`config.mk`:
```
export PLATFORM = asap7
export DESIGN_NAME = apb4_regbank_slave
export DESIGN_NICKNAME = d
export VERILOG_FILES = /design/src/rtl/apb4_regbank_slave.sv
export SDC_FILE = /design/constraint.sdc
export NUM_CORES = 1
export LEC_CHECK = 0
export BUFFER_PORTS_ARGS = -buffer_cell BUFx2_ASAP7_75t_R
export CAP_MARGIN = 25
export CORE_AREA = 1.2 1.2 37 37.2
export CORNER = BC
export DETAILED_ROUTE_END_ITERATION = 7
export DIE_AREA = 0 0 38.2 38.4
export GPL_TIMING_DRIVEN = 0
export PLACE_DENSITY = 0.7
export SYNTH_ARGS = -nofsm -noshare
export SYNTH_HDL_FRONTEND = slang
export SYNTH_SLANG_ARGS = --single-unit
```
`constraint.sdc`:
```
# times in ps, capacitances in fF
create_clock -name PCLK -period 285 [get_ports PCLK]
set_input_delay 28.5 -clock PCLK [delete_from_list [all_inputs] [get_ports PCLK]]
set_output_delay 28.5 -clock PCLK [all_outputs]
set_load 3 [all_outputs]
```
`src/rtl/apb4_regbank_slave.sv`:
```
// APB4 completer with NREG-word register bank, byte strobes, read-only slots and PSLVERR decode.
// Latency: PREADY WAIT_CYC+1 cycles after the setup cycle; back-to-back transfers add no idle cycle.
module apb4_regbank_slave #(
  parameter int unsigned     DW       = 32,
  parameter int unsigned     AW       = 32,
  parameter int unsigned     NREG     = 16,
  parameter int unsigned     WAIT_CYC = 2,
  parameter logic [NREG-1:0] RO_MASK  = '0
) (
  input  logic               PCLK,
  input  logic               PRESETn,
  input  logic               PSEL,
  input  logic               PENABLE,
  input  logic               PWRITE,
  input  logic [AW-1:0]      PADDR,
  input  logic [DW-1:0]      PWDATA,
  input  logic [DW/8-1:0]    PSTRB,
  output logic               PREADY,
  output logic               PSLVERR,
  output logic [DW-1:0]      PRDATA,
  input  logic [NREG*DW-1:0] ro_data,
  output logic [NREG*DW-1:0] reg_q
);
  localparam int unsigned IW = $clog2(NREG);
  localparam int unsigned SW = DW / 8;

  typedef enum logic [1:0] {IDLE, SETUP, ACCESS} state_t;

  state_t          state_q, state_d, cur_state;
  logic [3:0]      cnt_q, cnt_d;
  logic            done;
  logic [AW-1:0]   addr_q;
  logic            write_q;
  logic [DW-1:0]   wdata_q;
  logic [SW-1:0]   strb_q;
  logic [DW-1:0]   regs_q [NREG];
  logic [IW-1:0]   idx;
  logic            in_range, ro_sel, err;
  logic [DW-1:0]   rd_sel;

  // The setup cycle is recognised combinationally so a new transfer can start right after PREADY.
  always_comb begin
    cur_state = state_q;
    state_d   = state_q;
    cnt_d     = cnt_q;
    done      = 1'b0;
    if (state_q == IDLE && PSEL && !PENABLE) cur_state = SETUP;
    case (cur_state)
      SETUP: begin
        state_d = ACCESS;
        cnt_d   = 4'(WAIT_CYC);
      end
      ACCESS: begin
        if (cnt_q == 4'd0) begin
          done    = 1'b1;
          state_d = IDLE;
        end else if (!PSEL) begin
          state_d = IDLE;
          cnt_d   = 4'd0;
        end else begin
          cnt_d   = cnt_q - 4'd1;
        end
      end
      default: state_d = IDLE;
    endcase
  end

  always_ff @(posedge PCLK or negedge PRESETn) begin
    if (!PRESETn) begin
      state_q <= IDLE;
      cnt_q   <= 4'd0;
    end else begin
      state_q <= state_d;
      cnt_q   <= cnt_d;
    end
  end

  always_ff @(posedge PCLK or negedge PRESETn) begin
    if (!PRESETn) begin
      addr_q  <= '0;
      write_q <= 1'b0;
      wdata_q <= '0;
      strb_q  <= '0;
    end else if (cur_state == SETUP) begin
      addr_q  <= PADDR;
      write_q <= PWRITE;
      wdata_q <= PWDATA;
      strb_q  <= PSTRB;
    end
  end

  // Decode: every address bit above the word index takes part in the range check.
  assign idx      = addr_q[2 +: IW];
  assign in_range = (addr_q >> 2) < AW'(NREG);

  always_comb begin
    rd_sel = '0;
    ro_sel = 1'b0;
    for (int i = 0; i < NREG; i++) begin
      if (idx == IW'(i)) begin
        ro_sel = RO_MASK[i];
        rd_sel = RO_MASK[i] ? ro_data[i*DW +: DW] : regs_q[i];
      end
    end
  end

  assign err = (addr_q[1:0] != 2'b00) || !in_range || (write_q && ro_sel);

  always_ff @(posedge PCLK or negedge PRESETn) begin
    if (!PRESETn) begin
      for (int i = 0; i < NREG; i++) regs_q[i] <= '0;
    end else if (done && write_q && !err) begin
      for (int i = 0; i < NREG; i++) begin
        if (idx == IW'(i)) begin
          for (int b = 0; b < SW; b++) begin
            if (strb_q[b]) regs_q[i][b*8 +: 8] <= wdata_q[b*8 +: 8];
          end
        end
      end
    end
  end

  assign PREADY  = done;
  assign PSLVERR = done && err;
  assign PRDATA  = (done && !write_q && !err) ? rd_sel : '0;

  for (genvar i = 0; i < NREG; i++) begin : g_reg_q
    assign reg_q[i*DW +: DW] = RO_MASK[i] ? '0 : regs_q[i];
  end
endmodule
```
==> results of run 1 <==
## cell families (layout without fill, tap and decap cells)
kind of cell,after synthesis,after routing,synth area share [%]
AO/OA/AOI/OAI,1028,1028,24.4
buffers and inverters,847,1872,11.7
flip-flops,586,586,47.0
other,1,586,0.00925
AND/OR/NAND/NOR,883,883,16.9
## stage by stage
| stage | instance area (sq um) | setup TNS, ps | std cells | hold slack (ps) | util, % |
|---|---|---|---|---|---|
| after floorplan | 498 | 0 | 3930 | 11.6 | - |
| after global placement | 553 | -290452 | 4879 | 41.5 | 43.4 |
| after detailed placement | 555 | -760 | 4884 | 41.7 | 43.6 |
| after CTS | 602 | -2025 | 5279 | 2.15 | 47.3 |
| after global routing | 603 | -2258 | 5286 | 6.68 | 47.4 |
| final | 603 | -1945 | 5286 | 6.09 | 47.4 |
## tightest hold or removal path: stages
cell	delay, ps
BUFx2	10
BUFx2	11
BUFx2	12
BUFx8	18
BUFx16f	20
## synthesized netlist by cell type (all sizes together)
| cell | instances | area share (%) |
|---|---|---|
| OA211 | 41 | 1.0 |
| NOR2 | 91 | 1.7 |
| AOI221 | 34 | 1.5 |
| AND3 | 37 | 0.71 |
| OA21 | 541 | 12 |
| AO22 | 25 | 0.69 |
| AO221 | 28 | 0.86 |
| AOI21 | 39 | 0.96 |
| OA222 | 42 | 1.6 |
| AND2 | 72 | 1.4 |
| BUF | 317 | 6.8 |
| OAI21 | 2 | 0.049 |
| TIEHI | 1 | 0.0093 |
| INV | 530 | 4.9 |
| AO31 | 5 | 0.25 |
| NAND2 | 525 | 9.7 |
| AOI22 | 15 | 0.46 |
| OR4 | 13 | 0.28 |
| AO21 | 197 | 3.6 |
| AO32 | 7 | 0.17 |
| DFFASRHQN | 586 | 47 |
| OA22 | 44 | 1.4 |
| AND4 | 74 | 1.6 |
| OR3 | 44 | 0.81 |
| NAND3 | 1 | 0.034 |
| AND5 | 5 | 0.23 |
| OR2 | 21 | 0.39 |
| OA33 | 8 | 0.25 |
## power by group through the flow
stage	Clock [mW]	Sequential (mW)	Combinational [mW]
3_5_place_dp	0	2.05	2.37
2_1_floorplan	0	2.04	1.76
6_report	2.54	2.01	2.92
5_1_grt	2.62	2.01	2.96
3_3_place_gp	0	2.06	2.35
4_1_cts	2.53	2.01	2.80
## repair_timing
| action | 4_1_cts | 5_1_grt |
|---|---|---|
| setup endpoints to repair | 34 | 33 |
| pin swaps | 36 | 19 |
| hold buffers | 284 | 0 |
| hold endpoints to repair | 162 | 0 |
| cloned | 8 | 1 |
| setup buffers | 43 | 6 |
## worst paths after layout
kind | end | from
worst max-delay path | PRDATA[29] | addr_q[2]
worst min-delay path | reg_q[252] | PRESETn
worst max register to register | reg_q[329] | addr_q[28]
worst min register to register | cnt_q[3] | cnt_q[3]
max in group asynchronous | reg_q[430] | PRESETn
min in group PCLK | wdata_q[26] | PWDATA[26]
## area by class of cell
type / count / area, sq um / area share [%]
multi-input cells: 1911 / 197 / 32.7
repair buffers: 965 / 73.8 / 12.2
clock buffers: 52 / 13.6 / 2.26
flip-flops and latches: 586 / 222 / 36.8
plain buffers: 315 / 36.7 / 6.08
clock inverters: 10 / 1.49 / 0.246
tie cells: 586 / 25.6 / 4.25
inverters: 530 / 23.3 / 3.86
well taps: 331 / 9.65 / 1.60
## metal layers
layer / share of wire, % / GRT usage [%]
M5: 5.1 / 4.38
M4: 17 / 7.76
M6: 0.11 / 0
M2: 31 / 30.6
M3: 47 / 30.1
M7: 0 / 0
## flip-flops by register name (all words and copies together) (netlist names)
signal and count:
addr_q 32, wdata_q 32, cnt_q 4, strb_q 4
write_q 1, state_q 1, reg_q 512
==> results by group, run 1 <==
Cells and area
  – Filler cells: 6317
  – Final nets: roughly 5.5k
  – Layout cell share with drive strength beyond 1: 43.6%
  – Most frequent cells in the layout: 980 x BUFx2, 586 x DFFASRHQNx1, 586 x TIEHIx1, 541 x OA21x2, 526 x INVx1
  – Leading cell type in the layout, fill and taps excluded: BUFx2
  – Syn-to-layout area delta: 27.7%
  – # diodes: 0

CTS
  – Num CTS Buffers: 34
  – Sink Count: between 500 and 600
  – CTS HTree Levels: 2
  – Max Root-Sink Buffers: 3
  – Skew-Pair Late Insertion Delay: 75 ps
  – Root Driver: BUFx8
  – CTS clk-pin slew, worst paths: ~14 ps
  – CTS tree: done

Route
  – M2 WL: between 5 and 6 mm
  – DR iter-0 viols: about 1.1k
  – # DRC: 0
  – Vias per inst: slightly below 8
  – Final ANT Viol Nets: 0
  – WL M3: a little over 9 mm
  – Wire per inst: ~3.6 um
  – Drt pass-1 iters: 4
  – Total Wirelength: between 15 and 20 mm
  – Routed vias: between 40k and 50k
  – DR WL M4: ~3.2 mm

Placement
  – IO Port Bufs: between 600 and 700
  – Routability Congestion: approximately 0.63
  – HPWL after detailed placement: around 15 mm
  – Pre-CTS setup slack: -34.6 ps

Power and ir drop
  – NetSw: just over 3 mW
  – Peak supply drop: between 6000 and 7000 uV
  – Switching share of power: about two fifths
  – Pwr Total: between 7 and 8 mW
  – Part of the power in registers: 26.9%
  – Int Pwr: 4.41 mW
  – P per Cell Area: 12400 nW/um^2
  – Leakage: 370 nW
  – Combinational fraction of design power: roughly two fifths
  – Clock share of power: between 30% and 40%

Timing
  – Final clock skew: around 7.9 ps
  – Endpoints failing setup: 32
  – Max_slew headroom: -6.33%
  – RSZ-0062 raised after global routing: true
  – Final worst slack: -68.1 ps
  – Crit path time final: between 300 and 400 ps
  – Period utilization: 124%
  – Slew Limit Fails: 32
  – Final Hold Viols: 0
  – Worst slew pin tran: 340 ps
  – Max Freq: around 2800 MHz

Worst setup path
  – Crit-path max FO: 10
  – Levels on crit path: 9
  – Setup crit start kind: register
  – Worst path cell trace: BUFx6f -> BUFx6f -> BUFx12f -> OR4x2 -> OA22x2 -> AO21x1 -> AO221x1 -> AOI221x1 -> BUFx3
  – R2R cell count: 8
  – CP max stage delay: ~46 ps
  – Cell class contributing the biggest share of worst-path delay: compound AO/OA/AOI/OAI gates
  – Setup CP Type: register to output port
  – CP max-delay cell: OR4x2
  – Worst R2R Setup Slack: 12 ps
  – CP Capture Type: output port
  – Critical path required time: around 260 ps
  – Most used cell, CP: BUFx6f
  – Buf/Inv on CP: 4
  – Worst EP arrival: 325 ps

Status
  – Run status: finished, violations left
  – Failing checks: slew limit, setup timing

GRT
  – Vias in the first global route: 33.9k
  – First-pass GRT wire length: 25.3 mm
  – Total track usage: 14.9%
  – Largest net degree at the start of global routing: roughly 130
  – Overflow after GRT: 0

Run
  – # Max-Cap Violations: 0

Synthesis
  – Sequential share of the synthesized area: 47.0%
  – Yosys reg bits: between 500 and 600
  – Library cells used by synthesis: 40
  – Syn_area_per_cell: between 0.1 and 0.15 sq um
  – Synth Instances: 3345
  – Ys Warns: 1
  – Combined area of all synthesized cells: between 400 and 500 sq um

Die
  – Std cell rows: 132
  – Core Area: roughly 1300 sq um
  – Die height: between 30 and 40 um
  – Full die area: about 1500 sq um
  – Die span in x: 38.2 um
  – # IOs: 1131
  – Starting density of the core: between 30% and 40%

Hold path
  – HP Class: primary input to async pin
(Power assumes the default switching activity.)
==> inputs of run 2 (changes only) <==
Settings changed: ABC_AREA from default to 1, CORE_AREA 1.2 1.2 37 37.2 to 1.2 1.2 37.3 37.5, DIE_AREA 0 0 38.2 38.4 to 0 0 38.5 38.7.
==> run 2 against run 1 <==
  * The run ends with setup timing unresolved
  * Sequential share of layout area decreased by 1.0 points
  * Largest power group is now clock
  * Critical endpoint is now PRDATA[20]
  * Register-to-register slack got worse by 11 ps
  * Final cell count increased by 0.49%
  * Non-clock buffer count decreased by 26
  * Total power decreased by 16%
  * Design area increased by 2.8%
  * Synthesized cell count increased by 0.15%
  * Clock power about the same
==> results by group, run 2 <==
Route
  – Vias per inst: 7.82 (-0.76%)
  – Routed vias: 41.6k (-0.27%)
  – DR WL M4: 2.64 mm (-16%)
  – Final ANT Viol Nets: 0 (unchanged)
  – DR iter-0 viols: 752 (-33%)
  – Total Wirelength: 18.4 mm (-3.8%)
  – Drt pass-1 iters: 4 (unchanged)
  – Wire per inst: 3.46 um (-4.2%)
  – M2 WL: 6.01 mm (+2.4%)
  – # DRC: 0 (unchanged)
  – WL M3: 9.07 mm (about the same)

Die
  – Die span in x: 38.5 um (+0.79%)
  – Full die area: 1490 sq um (+1.6%)
  – Std cell rows: 133 (+0.76%)
  – Starting density of the core: 37.8% (+0.73 points)
  – # IOs: 1131 (unchanged)
  – Core Area: 1290 sq um (+1.5%)
  – Die height: 38.7 um (+0.78%)

CTS
  – Max Root-Sink Buffers: 3 (unchanged)
  – Num CTS Buffers: 35 (+2.9%)
  – CTS HTree Levels: 2 (unchanged)
  – Sink Count: 586 (unchanged)
  – Root Driver: BUFx8
  – Skew-Pair Late Insertion Delay: 75 ps (about the same)
  – CTS clk-pin slew, worst paths: 15 ps (about the same)
  – CTS tree: done

Worst setup path
  – Worst R2R Setup Slack: 1 ps (-11 ps)
  – Worst EP arrival: 332 ps (+7 ps)
  – Worst path cell trace: BUFx6f -> INVx4 -> NOR2x2 -> NAND2x2 -> BUFx6f -> BUFx12f -> NOR2x1 -> AOI21x1 -> NOR3x1 -> OAI21x1 -> OAI21x1 -> AOI21x1 -> BUFx3
  – Setup CP Type: register to output port
  – Levels on crit path: 13 (+4)
  – Cell class contributing the biggest share of worst-path delay: buffers and inverters
  – CP max-delay cell: DFFASRHQNx1
  – Crit path to: PRDATA[20]
  – R2R cell count: 10 (+2)
  – CP max stage delay: 43 ps (-3 ps)
  – Worst setup path startpoint: addr_q[5]
  – CP Capture Type: output port
  – Buf/Inv on CP: 5 (+1)
  – Critical R2R Launch: addr_q[6]
  – FF-to-FF End: reg_q[336]
  – Critical path required time: 257 ps (about the same)
  – Setup crit start kind: register
  – Crit-path max FO: 6 (-4)

Synthesis
  – Most used flip-flop cell after synthesis: DFFASRHQNx1
  – Ys Warns: 1 (unchanged)
  – Post-synth top area cell: DFFASRHQNx1
  – Sequential share of the synthesized area: 45.4% (-1.6 points)
  – Library cells used by synthesis: 33 (-18%)
  – Synth top area share: 45.4% (-1.6 points)
  – Post-synth top cells: 1122 x OAI21x1, 586 x DFFASRHQNx1, 542 x INVx1
  – Top-count cell post-synth: OAI21x1
  – Yosys reg bits: 586 (unchanged)
  – Syn_area_per_cell: 0.146 sq um (+3.4%)
  – Synth Instances: 3350 (+0.15%)
  – FFs w/ async S/R, synth: 100% (unchanged)
  – Ranking of synthesized cells by area: DFFASRHQNx1 45%, OAI21x1 27%, INVx1 4.8%
  – Combined area of all synthesized cells: 489 sq um (+3.5%)

Timing
  – RSZ-0062 raised after global routing: true
  – Max Freq: 2770 MHz (-2.0%)
  – Endpoints failing setup: 88 (+180%)
  – Crit path time final: 360 ps (+7.32 ps)
  – Final clock skew: 8.94 ps (+1.01 ps)
  – Worst slew pin tran: 292 ps (-48.3 ps)
  – Max_slew headroom: 8.75% (+15 points)
  – Hold WS: 9.09 ps (+3.00 ps)
  – Setup TNS: -3104 ps (-1159 ps)
  – Final Hold Viols: 0 (unchanged)
  – Final worst slack: -75.4 ps (-7.32 ps)
  – Period utilization: 126% (+2.6 points)
  – Slew Limit Fails: 0 (-100%)

Status
  – Run status: finished, violations left
  – Failing checks: setup timing

Placement
  – IO Port Bufs: 618 (unchanged)
  – Routability Congestion: 0.630 (-0.24%)
  – Pre-CTS setup slack: -50.3 ps (-15.7 ps)
  – HPWL after detailed placement: 14.7 mm (-3.4%)

Cells and area
  – Leading cell type in the layout, fill and taps excluded: OAI21x1
  – Layout cell share with drive strength beyond 1: 29.0% (-15 points)
  – Max reg flops: 512 (unchanged)
  – Most frequent cells in the layout: 1122 x OAI21x1, 992 x BUFx2, 586 x DFFASRHQNx1, 586 x TIEHIx1, 534 x INVx1
  – # diodes: 0 (unchanged)
  – Final nets: 5539 (+0.45%)
  – Syn-to-layout area delta: 26.8%

Power and ir drop
  – P per Cell Area: 10100 nW/um^2 (-18%)
  – Part of the power in registers: 30.3% (+3.4 points)
  – Leakage: 338 nW (-8.6%)
  – Switching share of power: 39.9% (-1.1 points)
  – Int Pwr: 3.77 mW (-14%)
  – Combinational fraction of design power: 29.5% (-9.6 points)
  – NetSw: 2.51 mW (-18%)
  – Clock share of power: 40.2% (+6.2 points)
  – Peak supply drop: 5630 uV (-6.7%)

GRT
  – Largest net degree at the start of global routing: 111 (-16%)
  – Overflow after GRT: 0 (unchanged)
  – First-pass GRT wire length: 25.0 mm (-1.2%)
  – Total track usage: 14.4% (-0.50 points)
  – Vias in the first global route: 34.4k (+1.5%)

Run
  – # Max-Cap Violations: 0 (unchanged)

Hold path
  – HP Class: primary input to register
[run 2: cell types whose count changed after synthesis, moves of 42 or more]
cell | before | now
OAI21x1 | 2 | 1122
OA21x2 | 541 | 34
NAND2x1 | 523 | 67
NOR2x1 | 91 | 210
BUFx6f | 114 | 7
BUFx3 | 19 | 94
AND4x1 | 71 | 8
AND2x2 | 70 | 11
NOR3x1 | 0 | 44
OA22x2 | 44 | 0
OR3x1 | 44 | 0
OA222x2 | 42 | 0
[run 2: layer usage]
layer,global-route usage (%),vias to the layer above
M1,-,13600
M2,30.9,23600
M3,30.0,3723
M4,6.43,587
M5,2.77,12
M6,0,2
M7,0,-
[run 2: worst min-delay path by stage]
stage          startpoint     endpoint  slack [ps]  depth (start not counted)
2_1_floorplan     PRESETn    addr_q[0]          12                          0
4_1_cts              PSEL     cnt_q[1]        0.05                          5
3_3_place_gp     cnt_q[3]     cnt_q[3]          40                          1
3_5_place_dp      PRESETn  wdata_q[27]          36                          1
6_report             PSEL     cnt_q[1]           9                          5
5_1_grt              PSEL     cnt_q[1]           3                          5
[run 2: metrics by stage]
step	power [mW]	utilization (%)	std cells	cell area, sq um
after CTS	6.21	47.8	5293	618
after floorplan	3.10	-	3935	515
after detailed placement	3.48	44.2	4892	572
after global placement	3.47	44.0	4886	570
after global routing	6.40	48.0	5312	621
final	6.28	48.0	5312	621
[run 2: logic make-up after synthesis]
kind of cell	share of synthesized area, %
compound gates	35.1
other cells	0.00894
simple gates	9.78
flops	45.4
buf+inv	9.69
[run 2: worst min-delay path: cells and delay by family]
family | cells | cell delay, ps
AO/OA/AOI/OAI | 2 | 28
buffers and inverters | 3 | 39
[run 2: layout make-up]
type	count	area, sq um
fill	6615	673
sequential	586	222
multi-input combinational	1941	221
timing repair buffer	984	76.8
buffer	270	25.9
tie	586	25.6
inverter	550	24.8
clock buffer	49	13.0
tap	333	9.71
clock inverter	13	1.87
[run 2: repair_timing]
item / CTS / global route
hold buffers: 283 / 0
gates cloned: 6 / 2
endpoints found under the hold margin: 254 / 0
setup buffers: 52 / 17
gates resized for setup: 173 / 23
setup endpoints to repair: 62 / 263
pin swaps: 49 / 45
[run 2: power by group through the flow]
| stage | combinational, mW | sequential [mW] | clock (mW) |
|---|---|---|---|
| after global routing | 1.89 | 1.90 | 2.61 |
| after global placement | 1.51 | 1.96 | 0 |
| after CTS | 1.79 | 1.90 | 2.51 |
| final | 1.85 | 1.90 | 2.52 |
| after detailed placement | 1.53 | 1.95 | 0 |
| after floorplan | 1.15 | 1.94 | 0 |
==> inputs of run 3 (changes only) <==
--- a/config.mk
+++ b/config.mk
@@ -9,8 +9,9 @@
 export BUFFER_PORTS_ARGS = -buffer_cell BUFx2_ASAP7_75t_R
 export CAP_MARGIN = 25
-export CORE_AREA = 1.2 1.2 37.3 37.5
+export CORE_AREA = 1.2 1.2 37.4 37.6
 export CORNER = BC
+export CTS_CLUSTER_SIZE = 24
 export DETAILED_ROUTE_END_ITERATION = 7
-export DIE_AREA = 0 0 38.5 38.7
+export DIE_AREA = 0 0 38.6 38.8
 export GPL_TIMING_DRIVEN = 0
 export PLACE_DENSITY = 0.7
==> constraint.sdc (replaced) <==
# times in ps, capacitances in fF
create_clock -name PCLK -period 285 [get_ports PCLK]
set_input_delay 28.5 -clock PCLK [delete_from_list [all_inputs] [get_ports PCLK]]
set_output_delay 28.5 -clock PCLK [all_outputs]
set_load 10 [all_outputs]
==> run 3 against run 2 <==
  * The run still ends with setup timing unresolved
  * Clock skew grew 0.57 ps
  * Critical path type unchanged
  * Largest power group unchanged
  * Clock-buffer cell count grew 2
  * Routed wire length grew 0.28%
  * Largest cell class unchanged
  * Worst hold slack lost 2.9 ps
==> results by group, run 3 (synthesized netlist as in run 2, its figures left out) <==
Power and ir drop
  – Peak supply drop: 5260 uV (-6.7%)
  – Pwr Total: 6.37 mW (+1.6%)
  – P per Cell Area: 10200 nW/um^2 (+1.1%)
  – Leakage: 342 nW (+1.2%)

Worst setup path
  – CP Capture Type: output port
  – Crit-path max FO: 5 (-1)
  – FF-to-FF End: reg_q[473]
  – Critical R2R Launch: addr_q[2]
  – Setup crit start kind: register
  – Worst R2R Setup Slack: 10 ps (+9 ps)
  – R2R cell count: 10 (unchanged)
  – Critical path required time: 257 ps (about the same)
  – Worst setup path startpoint: addr_q[2]
  – Setup CP Type: register to output port
  – Worst EP arrival: 345 ps (+13 ps)
  – Crit path to: PRDATA[10]

Die
  – Full die area: 1500 sq um (+0.52%)
  – # IOs: 1131 (unchanged)
  – Core Area: 1310 sq um (+1.1%)
  – Std cell rows: 134 (+0.75%)
  – Die span in x: 38.6 um (+0.26%)
  – Starting density of the core: 37.4% (-0.39 points)
  – Die height: 38.8 um (+0.26%)

Cells and area
  – Max reg flops: 512 (unchanged)
  – Most frequent cells in the layout: 1122 x OAI21x1, 992 x BUFx2, 586 x DFFASRHQNx1, 586 x TIEHIx1, 535 x INVx1
  – Syn-to-layout area delta: 27.4%
  – # diodes: 0 (unchanged)
  – Leading cell type in the layout, fill and taps excluded: OAI21x1
  – Filler cells: 6597 (-0.27%)
  – Fin util: 47.7% (-0.28 points)
  – Final nets: 5530 (-0.16%)
  – Layout cell share with drive strength beyond 1: 29.1% (+0.11 points)

Status
  – Run status: finished, violations left
  – Failing checks: setup timing

CTS
  – CTS clk-pin slew, worst paths: 15 ps (about the same)
  – CTS tree: done
  – CTS HTree Levels: 2 (unchanged)
  – Num CTS Buffers: 34 (-2.9%)
  – Root Driver: BUFx8
  – Sink Count: 586 (unchanged)
  – Max Root-Sink Buffers: 3 (unchanged)
  – Skew-Pair Late Insertion Delay: 77 ps (about the same)

Hold path
  – HP Class: primary input to register

Timing
  – Max Freq: 2680 MHz (-3.4%)
  – Final Hold Viols: 0 (unchanged)
  – Endpoints failing setup: 32 (-64%)
  – Setup TNS: -2559 ps (+545 ps)
  – Final clock skew: 9.51 ps (+0.575 ps)
  – Crit path time final: 373 ps (+12.9 ps)
  – Worst slew pin tran: 314 ps (+22.1 ps)
  – Final worst slack: -88.3 ps (-12.9 ps)
  – Period utilization: 131% (+4.5 points)
  – RSZ-0062 raised after global routing: true
  – Slew Limit Fails: 0 (unchanged)
  – Max_slew headroom: 1.83% (-6.9 points)

Placement
  – Pre-CTS setup slack: -57.1 ps (-6.79 ps)
  – Routability Congestion: 0.629 (-0.17%)
  – IO Port Bufs: 618 (unchanged)
  – HPWL after detailed placement: 14.7 mm (-0.11%)

Route
  – Final ANT Viol Nets: 0 (unchanged)
  – Drt pass-1 iters: 4 (unchanged)
  – Wire per inst: 3.47 um (+0.37%)
  – # DRC: 0 (unchanged)
  – Total Wirelength: 18.4 mm (+0.28%)
  – DR iter-0 viols: 801 (+6.5%)
  – Vias per inst: 7.83 (+0.13%)
  – Routed vias: 41.6k (+0.031%)

Run
  – # Max-Cap Violations: 0 (unchanged)

GRT
  – Total track usage: 14.3% (-0.024 points)
  – Overflow after GRT: 0 (unchanged)
  – First-pass GRT wire length: 25.2 mm (+0.61%)
  – Largest net degree at the start of global routing: 107 (-3.6%)
  – Vias in the first global route: 34.6k (+0.40%)
==> run 3: per-layer routing <==
metal | up-vias | track usage, % | wire (um)
M7 | - | 0 | 0
M2 | 23600 | 30.9 | 5950
M3 | 3746 | 29.5 | 9050
M1 | 13600 | - | -
M4 | 603 | 6.48 | 2650
M6 | 0 | 0 | 10
M5 | 10 | 3.30 | 741
==> run 3: final cells by class <==
type | count | area (sq um) | share of cell area, %
flip-flops and latches | 586 | 222 | 35.6
multi-input cells | 1941 | 222 | 35.5
repair buffers | 975 | 78.0 | 12.5
plain buffers | 271 | 26.1 | 4.19
tie cells | 586 | 25.6 | 4.11
inverters | 550 | 24.7 | 3.96
clock buffers | 51 | 13.9 | 2.22
well taps | 336 | 9.80 | 1.57
clock inverters | 11 | 1.66 | 0.267
==> run 3: worst min path at each step <==
stage,from,to,slack (ps),cells past startpoint
floorplan,PRESETn,addr_q[0],12,0
global placement,cnt_q[3],cnt_q[3],40,1
detailed placement,cnt_q[3],cnt_q[3],41,1
CTS,PSEL,cnt_q[1],0.1,5
global route,PSEL,cnt_q[1],2,5
finish,PSEL,cnt_q[1],6,5
==> run 3: repair_timing <==
item | 4_1_cts | 5_1_grt
endpoints found under the hold margin | 176 | 0
pin swaps | 58 | 49
setup buffers | 49 | 9
endpoints found under the setup margin | 62 | 32
hold buffers | 283 | 0
cloned | 10 | 0
gates resized for setup | 240 | 36
==> run 3: stage by stage <==
step | hold WS [ps] | instances | cell area, sq um
6_report | 6.21 | 5307 | 623
3_3_place_gp | 40.2 | 4889 | 570
2_1_floorplan | 11.6 | 3935 | 515
3_5_place_dp | 41.2 | 4895 | 572
5_1_grt | 1.84 | 5307 | 623
4_1_cts | 0.137 | 5298 | 621
==> run 3: power breakdown <==
group | switching, mW | internal [mW]
Sequential | 0.0411 | 1.86
Combinational | 1.26 | 0.614
Clock | 1.21 | 1.39
Total | 2.51 | 3.87
==> run 3: worst max-delay path, cell delays in order, from the launching register on <==
cell	delay, ps
DFFASRHQNx1	43
BUFx6f	17
INVx3	6
NOR2x2	18
NAND2x2	13
BUFx6f	17
BUFx12f	18
NOR2x1	13
AOI211x1	14
AOI21x1	18
NOR3x1	19
OAI21x1	15
OAI21x1	9
AOI21x1	13
BUFx6f	19
